`src/rtl/pipe_stage_skid.sv`:
```
// Single pipeline stage with a two-entry (main + skid) buffer, registered back-pressure,
// a constant increment on every accepted word and a saturating stall-cycle counter.
module pipe_stage_skid #(
    parameter int unsigned     DATA_W = 16,
    parameter longint unsigned INC    = 1,
    parameter int unsigned     CNT_W  = 8
) (
    input  logic              i_clk,
    input  logic              i_rst,
    input  logic              i_flush,
    input  logic              i_internal_stall,
    input  logic [DATA_W-1:0] i_data,
    input  logic              i_valid,
    output logic              o_stall,
    output logic              o_current_ce,
    input  logic              i_stall,
    output logic [DATA_W-1:0] o_data,
    output logic              o_valid,
    output logic [1:0]        o_count,
    output logic [CNT_W-1:0]  o_stall_cnt
);

    typedef enum logic [1:0] {
        StEmpty = 2'b00,
        StBusy  = 2'b01,
        StFull  = 2'b10
    } state_e;

    localparam logic [DATA_W-1:0] INC_W   = DATA_W'(INC);
    localparam logic [CNT_W-1:0]  CNT_MAX = {CNT_W{1'b1}};

    state_e             r_state;
    state_e             w_state_nxt;
    logic [DATA_W-1:0]  r_main;
    logic [DATA_W-1:0]  r_skid;
    logic [DATA_W-1:0]  w_main_nxt;
    logic [DATA_W-1:0]  w_skid_nxt;
    logic [DATA_W-1:0]  w_word;
    logic [CNT_W-1:0]   r_stall_cnt;
    logic               w_accept;
    logic               w_xfer;
    logic               w_cnt_en;

    // Back-pressure comes straight from the state register so i_stall never reaches o_stall.
    assign o_stall      = (r_state == StFull);
    assign w_accept     = i_valid & ~o_stall & ~i_flush;
    assign o_current_ce = w_accept;
    assign o_valid      = (r_state != StEmpty) & ~i_internal_stall;
    assign w_xfer       = o_valid & ~i_stall;
    assign w_word       = i_data + INC_W;
    assign o_data       = r_main;
    assign o_stall_cnt  = r_stall_cnt;
    assign w_cnt_en     = (r_state != StEmpty) & (i_stall | i_internal_stall) & ~i_flush;

    always_comb begin
        w_state_nxt = r_state;
        w_main_nxt  = r_main;
        w_skid_nxt  = r_skid;
        if (i_flush) begin
            w_state_nxt = StEmpty;
        end else begin
            case (r_state)
                StEmpty: begin
                    if (w_accept) begin
                        w_state_nxt = StBusy;
                        w_main_nxt  = w_word;
                    end
                end
                StBusy: begin
                    if (w_accept && w_xfer) begin
                        w_main_nxt = w_word;
                    end else if (w_accept) begin
                        w_state_nxt = StFull;
                        w_skid_nxt  = w_word;
                    end else if (w_xfer) begin
                        w_state_nxt = StEmpty;
                    end
                end
                StFull: begin
                    if (w_xfer) begin
                        w_state_nxt = StBusy;
                        w_main_nxt  = r_skid;
                    end
                end
                default: w_state_nxt = StEmpty;
            endcase
        end
    end

    always_comb begin
        case (r_state)
            StBusy:  o_count = 2'd1;
            StFull:  o_count = 2'd2;
            default: o_count = 2'd0;
        endcase
    end

    always_ff @(posedge i_clk or posedge i_rst) begin
        if (i_rst) begin
            r_state <= StEmpty;
            r_main  <= '0;
            r_skid  <= '0;
        end else begin
            r_state <= w_state_nxt;
            r_main  <= w_main_nxt;
            r_skid  <= w_skid_nxt;
        end
    end

    // Flush does not clear the counter; it only suppresses counting in the flush cycle.
    always_ff @(posedge i_clk or posedge i_rst) begin
        if (i_rst) begin
            r_stall_cnt <= '0;
        end else if (w_cnt_en && (r_stall_cnt != CNT_MAX)) begin
            r_stall_cnt <= r_stall_cnt + CNT_W'(1);
        end
    end

endmodule
```
`config.mk`:
```
export PLATFORM = ihp-sg13g2
export DESIGN_NAME = pipe_stage_skid
export DESIGN_NICKNAME = d
export VERILOG_FILES = /design/src/rtl/pipe_stage_skid.sv
export SDC_FILE = /design/constraint.sdc
export NUM_CORES = 1
export LEC_CHECK = 0
export BUFFER_PORTS_ARGS = -buffer_cell sg13g2_buf_2
export CORE_MARGIN = 20
export CORE_UTILIZATION = 58
export CTS_BUF_LIST = sg13g2_buf_16
export DETAILED_ROUTE_END_ITERATION = 12
export GPL_TIMING_DRIVEN = 0
export PLACE_DENSITY = 0.95
export RECOVER_POWER = 50
export SETUP_SLACK_MARGIN = 0.3
export SLEW_MARGIN = 5
export SYNTH_ARGS = -nofsm -noshare
export SYNTH_HDL_FRONTEND = slang
export SYNTH_SLANG_ARGS = --single-unit
```
`constraint.sdc`:
```
create_clock -name i_clk -period 2.9 [get_ports i_clk]
set_input_delay 0.725 -clock i_clk [delete_from_list [all_inputs] [get_ports i_clk]]
set_output_delay 0.725 -clock i_clk [all_outputs]
set_load 0.01 [all_outputs]
```
==> results of run 1 <==
-- metrics by stage --
step	area [sq um]	worst slack, ns	hold WS [ns]	utilization (%)
CTS	4820	0.980	0.283	79.0
global route	4770	0.942	0.293	78.3
detailed placement	4370	0.972	0.277	71.8
floorplan	3830	1.15	0.281	-
global placement	4270	0.919	0.272	70.1
finish	4770	0.988	0.282	78.3
-- cell families (layout without fill, tap and decap cells) --
group | Yosys count | in the layout | share of synthesized area (%)
mux | 8 | 8 | 3.79
compound gates | 49 | 49 | 11.8
flops | 42 | 42 | 53.7
simple gates | 90 | 90 | 19.9
buf+inv | 14 | 92 | 3.27
xor+xnor | 20 | 20 | 7.58
-- cells in the final DEF, fill, tap and decap left out, types with 2 or more instances in the layout --
cell,synthesis,routed
mux2_1,8,8
or2_1,3,3
a21oi_1,36,36
nor2b_1,4,4
buf_1,7,45
nand2b_1,2,2
buf_16,0,9
nand3_1,4,4
and2_1,2,2
dfrbpq_1,42,42
nand4_1,7,7
buf_2,1,26
nand2_1,19,19
nor3_1,7,7
o21ai_1,11,11
nor2_1,36,36
xor2_1,10,10
and4_1,2,2
xnor2_1,10,10
inv_1,3,9
-- state kept, by name, summed over array words and instances, names as in the netlist --
name and cells:
o_stall_cnt 8, o_data 16, r_state 2, r_skid 16
-- worst max-delay path, delay by kind of cell --
| family | cells | cell delay, ns |
|---|---|---|
| and+or+nand+nor | 1 | 0.13 |
| buffers and inverters | 3 | 0.33 |
-- cell type report --
type / count / share of cell area, %
Clock inverter: 6 / 0.684
Clock buffer: 9 / 8.56
Sequential cell: 42 / 43.1
Inverter: 4 / 0.570
Multi-Input combinational cell: 167 / 34.5
Buffer: 10 / 2.05
Timing Repair Buffer: 63 / 10.5
-- routing by layer --
| layer | vias up | share of wire (%) | GRT usage (%) |
|---|---|---|---|
| Metal1 | 945 | - | - |
| Metal2 | 861 | 56 | 21.5 |
| Metal3 | 51 | 40 | 11.4 |
| Metal4 | 2 | 3.0 | 0 |
| Metal5 | - | 0.27 | 0 |
-- worst paths after layout --
path | end | slack, ns
max | o_current_ce | 0.99
min | o_data[1] | 0.28
max reg2reg | o_data[2] | 1.42
min reg2reg | o_data[1] | 0.28
max in group asynchronous | o_data[15] | 1.63
min in group asynchronous | r_skid[6] | 0.92
-- report_power, final --
part	internal (mW)	switching (mW)	total [mW]
Combinational	0.103	0.125	0.228
Clock	0.456	0.185	0.642
Sequential	0.983	0.0625	1.05
Total	1.54	0.373	1.91
==> flow_summary.ini, run 1 <==
[outcome]
status = completed

[die]
rows = 20
die_area_sq_mm = 0.0147
start_util_pct = 62.8
die_h_microns = 121
core_area_sq_mm = 0.00610
tap_cells = 0
die_w_microns = 121
io_pins = 51

[cts]
cts_tree = done
cts.sinks = 42
cts_buffers = 9
clkSlewWorstSetupHoldPaths_ns = 0.02
clk-insertion-delay-late_ns = 0.16
cts_hold_buf = 0
cts_root_buf = buf_16
cts_max_level = 3
cts_resized = 0
cts_setup_buffers = 0
cts_buffer_depth = 2

[pwr]
leakagePower_nw = 120
power.total_mw = 1.91
power_density_mw_per_mm2 = 401
vdd_drop_max_mv = 1.63

[logic_synthesis]
synth-main-ff-cell = dfrbpq_1
postSynthAreaPerCell_sq_um = 17.2
yosysSeqAreaShare_pct = 53.7
syn_nets = 245
yosysTopAreaCell = dfrbpq_1
synth_commonest_cells = 42 x dfrbpq_1, 36 x a21oi_1, 36 x nor2_1
synth.top_cells.by_area = dfrbpq_1 54%, a21oi_1 8.5%, nor2_1 6.8%
synth_warnings = 1
ys_ff_latch = 42
yosysMostFrequentCell = dfrbpq_1
synthDominantCellAreaShare_pct = 53.7
synth_area_sq_mm = 0.00383
synth_cells = 223
yosys.cell_types.count = 28

[global_route]
grt_pass1_vias = 1927
grt_pass1_wl_mm = 12.6
grt_usage_pct = 7.91
grt_overflow_total = 0
grt_max_degree = 9
antenna_found_initial = 0

[min_path]
hold_class = flop to flop
hold_path_depth = 2
hold_start = o_data[1]

[worst_setup_path]
worstPathCellList = buf_1 > buf_1 > nor3_1 > buf_2
cpMostUsedCell = buf_1
required_ns = 2.17
cp.arrival_ns = 1.19
end_kind = output port
worstSetupStartpoint = i_flush
path_max_fanout = 8
ff2ff_path_depth = 10
critPathSlowestCell = buf_1
cp-start-kind = input pin
max_stage_delay_ns = 0.15
crit_type = input pin to output port
rr_startpoint = r_state[0]

[placed_design]
dp_cells = 286
post-dp-hpwl_mm = 6.06
gp_congestion = 0.526
port_buffers = 49

[final_layout]
nets = 319
final_layout_size_suffix_gt1_share_pct = 13.6
multi_input_area_sq_mm = 0.00165
num_antenna_cells = 0
synthToLayoutAreaGrowth_pct = 24.6
fillCellCount = 241
fin_cells = 301
seq_area_sq_mm = 0.00206

[sta]
drv_fanout = 0
setup_viol_count_final = 0
slew-limit-headroom_pct = 87.6
slew_viol_final = 0
skew_ns = 0.00190
rsz0062_at_grt = false
tightest_slew_ns = 0.311
period_needed_ns = 1.91
hold_violations = 0
fmax_mhz = 523
period_share_pct = 65.9
final.setup.tns_ns = 0

[route]
vias = 1859
drt_first_pass_iters = 4
route.metal3.wl_mm = 3.25
totalWireLength_mm = 8.03
metal4_length_microns = 245
ant_nets = 0
wl_per_cell_microns = 26.7
metal2_length_mm = 4.51
drt_iter0_drc = 112
remaining_drc_errors = 0
avgViaCountPerCell = 6.18

[run]
maxCapViolCount = 0
(Power assumes the default switching activity.)
==> run 2: changes to the inputs <==
- CORE_UTILIZATION: 58 -> 54
- PLACE_DENSITY: 0.95 -> 0.9
- clock period: 2.9 -> 1.85 ns (I/O delays scaled with it)
==> run 2 against run 1 <==
Net effect:
- power up 57%
- sequential share of layout area fell by 0.098 points
- sequential power rose by 56%
- largest power group unchanged
- setup slack got worse by 0.69 ns
- cell count increased by 0.66%
- sequential cell count stayed put
==> flow_summary.ini, run 2 (synthesized netlist as in run 1, its figures left out) <==
[final_layout]
fin_cells = 303
final_cell_mix = 48 x buf_1, 42 x dfrbpq_1, 36 x a21oi_1, 35 x nor2_1, 26 x buf_2
synthToLayoutAreaGrowth_pct = 24.9
num_antenna_cells = 0
nets = 321
final_common_cell = buf_1
final_layout_size_suffix_gt1_share_pct = 13.5
fillCellCount = 306

[sta]
fmax_mhz = 643
slew-limit-headroom_pct = 88.9
final.setup.tns_ns = 0
rsz0062_at_grt = true
hold_violations = 0
skew_ns = 0.00181
drv_fanout = 0
tightest_slew_ns = 0.279
setup_viol_count_final = 0
period_needed_ns = 1.56
period_share_pct = 84.1
slew_viol_final = 0

[global_route]
antenna_found_initial = 0
grt_usage_pct = 7.11
grt_pass1_vias = 1838
grt_overflow_total = 0
grt_pass1_wl_mm = 12.2
grt_max_degree = 9

[cts]
cts_hold_buf = 0
cts_buffers = 9
clk-insertion-delay-late_ns = 0.16
cts.sinks = 42
clkSlewWorstSetupHoldPaths_ns = 0.02
cts_tree = done
cts_buffer_depth = 2
cts_max_level = 3
cts_root_buf = buf_16

[die]
die_w_microns = 124
io_pins = 51
core_area_sq_mm = 0.00667
tap_cells = 0
die_h_microns = 124
start_util_pct = 57.4
die_area_sq_mm = 0.0154
rows = 21

[pwr]
power.total_mw = 3.00
vdd_drop_max_mv = 4.02
leakagePower_nw = 153
power_density_mw_per_mm2 = 628

[route]
metal2_length_mm = 4.23
route.metal3.wl_mm = 3.23
vias = 1801
drt_iter0_drc = 100
wl_per_cell_microns = 25.2
avgViaCountPerCell = 5.94
metal4_length_microns = 176
totalWireLength_mm = 7.63
remaining_drc_errors = 0
ant_nets = 0
drt_first_pass_iters = 4

[worst_setup_path]
required_ns = 1.39
path_max_fanout = 8
crit_type = flop to output port
end_kind = output port
cp-start-kind = flop
reg2reg_slack_ns = 0.42
cp.arrival_ns = 1.09

[min_path]
hold_class = flop to flop

[placed_design]
port_buffers = 49
gp_congestion = 0.526
post-dp-hpwl_mm = 5.78
dp_cells = 286

[run]
maxCapViolCount = 0

[outcome]
status = completed
[run 2: cell types whose count changed in the layout (fill, tap and decap cells not counted), sizes merged]
cell,change
buf,+2
[run 2: worst max-delay path, cell delays in order, from the launching register on]
cell and delay [ns]:
dfrbpq_1 0.23, nand2b_1 0.08, buf_1 0.17, inv_4 0.08, buf_1 0.12, buf_2 0.15, buf_2 0.11
[run 2: layer usage]
metal / share of wire [%] / global-route usage [%]
Metal5: 0 / 0
Metal4: 2.3 / 0
Metal3: 42 / 10.7
Metal2: 55 / 18.8
[run 2: power by group]
part / total, mW / internal [mW] / switching [mW]
clock: 1.01 / 0.716 / 0.297
sequential: 1.64 / 1.54 / 0.0998
combinational: 0.352 / 0.161 / 0.190
total: 3.00 / 2.42 / 0.587
[run 2: path summary, 6_finish.rpt]
path / startpoint / endpoint / cells past startpoint
worst max-delay path: r_state[1] / o_stall / 6
worst min-delay path: o_data[1] / o_data[1] / 2
worst max register to register: r_state[0] / o_data[2] / 10
worst min register to register: o_data[1] / o_data[1] / 2
max in group asynchronous: i_rst / o_stall_cnt[5] / 6
min in group asynchronous: i_rst / r_skid[14] / 3
[run 2: repair_timing]
item / in CTS / in global routing
setup buffers: 0 / 2
resized for setup: 0 / 2
endpoints found under the setup margin: 0 / 13
[run 2: area by class of cell]
class / count / area [sq um] / share of cell area [%]
clock buffers: 9 / 408 / 8.54
repair buffers: 65 / 517 / 10.8
clock inverters: 6 / 32.7 / 0.683
flip-flops and latches: 42 / 2060 / 43.0
inverters: 4 / 27.2 / 0.569
plain buffers: 10 / 90.7 / 1.90
multi-input cells: 167 / 1650 / 34.5
[run 2: stage by stage]
| step | utilization [%] | instance area [sq um] | setup slack [ns] | hold slack (ns) |
|---|---|---|---|---|
| 5_1_grt | 71.7 | 4780 | 0.177 | 0.295 |
| 3_3_place_gp | 64.1 | 4270 | 0.117 | 0.272 |
| 6_report | 71.7 | 4780 | 0.294 | 0.282 |
| 3_5_place_dp | 65.6 | 4370 | 0.188 | 0.276 |
| 2_1_floorplan | - | 3830 | 0.448 | 0.281 |
| 4_1_cts | 72.2 | 4820 | 0.308 | 0.284 |
==> run 3: changes to the inputs <==
- CORE_UTILIZATION: 54 -> 49
- PLACE_DENSITY: 0.9 -> 0.86
- clock period: 1.85 -> 1.3 ns (I/O delays scaled with it)
==> run 3 against run 2 <==
Net effect:
- the flow now finishes with violations (setup timing)
- utilization rose by 9.3 points
- clock skew is 0.0014 ns higher
- wire length up 53%
- clock-buffer cell count unchanged
- cell count rose by 14%
- sequential share of layout area down 8.1 points
- first-iteration DRC count grew 65%
- sequential cell count is the same
- critical path depth grew 2
- largest cell class unchanged
- largest power group unchanged
==> flow_summary.ini, run 3 (synthesized netlist as in run 1, its figures left out) <==
[outcome]
status = complete, but fails checks
violations = setup timing

[route]
drt_iter0_drc = 165
avgViaCountPerCell = 6.68
remaining_drc_errors = 0
wl_per_cell_microns = 33.9
ant_nets = 0
totalWireLength_mm = 11.7
vias = 2298
drt_first_pass_iters = 4

[final_layout]
final_common_cell = buf_1
final_cell_mix = 54 x buf_1, 36 x dfrbpq_1, 33 x buf_2, 23 x a21oi_1, 21 x nor2_1
fillCellCount = 238
fin_cells = 344
nets = 362
fin_util_pct = 81.0
final_layout_size_suffix_gt1_share_pct = 36.9
num_antenna_cells = 0
synthToLayoutAreaGrowth_pct = 54.6

[global_route]
grt_usage_pct = 8.69
grt_overflow_total = 0
grt_max_degree = 9
top_usage_layer = Metal2
grt_pass1_vias = 2054
antenna_found_initial = 0
use_metal2_pct = 23.8
gr-usage-metal3_pct = 11.9
grtUsagemetal4_pct = 0.608
grt_pass1_wl_mm = 15.1

[cts]
cts_max_level = 3
cts_buffers = 9
cts_hold_buf = 0
cts_buffer_depth = 2
cts.sinks = 42
cts_root_buf = buf_16
clkSlewWorstSetupHoldPaths_ns = 0.02
clk-insertion-delay-late_ns = 0.16
cts_tree = done

[sta]
period_share_pct = 102
skew_ns = 0.00323
period_needed_ns = 1.33
fmax_mhz = 755
hold_violations = 0
slew_viol_final = 0
final.setup.tns_ns = -0.0332
rsz0062_at_grt = true
tightest_slew_ns = 0.269
setup_viol_count_final = 2
slew-limit-headroom_pct = 89.3
drv_fanout = 0
fin_ws_ns = -0.0254

[die]
die_h_microns = 128
die_area_sq_mm = 0.0165
die_w_microns = 128
core_area_sq_mm = 0.00730
io_pins = 51
start_util_pct = 52.4
tap_cells = 0
rows = 22

[worst_setup_path]
critPathSlowestCell = nor4_2
cp_num_buf_inv = 3
cp.arrival_ns = 1.35
crit_type = input pin to flop
cpMostUsedCell = nand4_1
required_ns = 1.33
max_stage_delay_ns = 0.19
cp-start-kind = input pin
end_kind = flop
path_max_fanout = 3
worstPathCellList = buf_16 > nand4_1 > buf_2 > nor4_2 > buf_1 > nand4_1 > xor2_1 > o21ai_1
crit_family = simple AND/OR/NAND/NOR gates

[placed_design]
post-place-ws_ns = -0.222
gp_congestion = 0.522
post-dp-hpwl_mm = 6.08
port_buffers = 49
dp_cells = 286

[pwr]
power_density_mw_per_mm2 = 776
vdd_drop_max_mv = 4.98
leakagePower_nw = 158
power.total_mw = 4.60

[run]
maxCapViolCount = 0

[min_path]
hold_class = flop to flop
==> run 3: worst paths after layout <==
path                                     start             end  slack, ns  cells after the start
worst max-delay path                 i_data[7]      o_data[15]      -0.03                      8
worst min-delay path            o_stall_cnt[3]  o_stall_cnt[3]       0.29                      1
worst max register to register      r_state[0]       o_data[9]       0.08                     10
worst min register to register  o_stall_cnt[3]  o_stall_cnt[3]       0.29                      1
max in group asynchronous                i_rst  o_stall_cnt[0]       0.35                      4
min in group asynchronous                i_rst      r_skid[15]       0.58                      3
==> run 3: metal layers <==
layer   wire, microns  vias to the layer above  share of wire (%)
Metal1              -                     1034                  -
Metal4            826                        3                7.1
Metal3           4530                      109                 39
Metal2           6300                     1152                 54
Metal5             10                        -              0.086
==> run 3: where the power goes <==
part,internal (mW),total (mW),switching (mW)
logic,0.372,0.753,0.381
clock network,1.02,1.47,0.453
registers,2.20,2.37,0.166
==> run 3: final cells by class <==
type | instances | area [sq um] | share of cell area [%]
Inverter | 4 | 34.5 | 0.582
Buffer | 10 | 210 | 3.56
Timing Repair Buffer | 106 | 1320 | 22.3
Multi-Input combinational cell | 167 | 1850 | 31.2
Sequential cell | 42 | 2070 | 34.9
Clock inverter | 6 | 32.7 | 0.552
Clock buffer | 9 | 408 | 6.90
==> run 3: per-stage QoR <==
step	area, sq um	hold WS, ns
2_1_floorplan	3900	0.281
3_3_place_gp	4350	0.270
3_5_place_dp	4450	0.276
4_1_cts	5610	0.283
5_1_grt	5920	0.298
6_report	5920	0.289
==> run 3: timing repair <==
| action | CTS | global route |
|---|---|---|
| pin swaps | 23 | 20 |
| setup buffers | 26 | 17 |
| setup endpoints to repair | 35 | 46 |
| resized for setup | 56 | 49 |
==> run 3: worst register-to-register path: stages, from the launching register on <==
cell	delay (ns)
dfrbpq_2	0.19
nand2b_2	0.12
buf_8	0.09
inv_8	0.03
buf_8	0.06
a22oi_1	0.08
or2_1	0.16
buf_8	0.09
buf_2	0.10
a21oi_1	0.11
o21ai_1	0.07
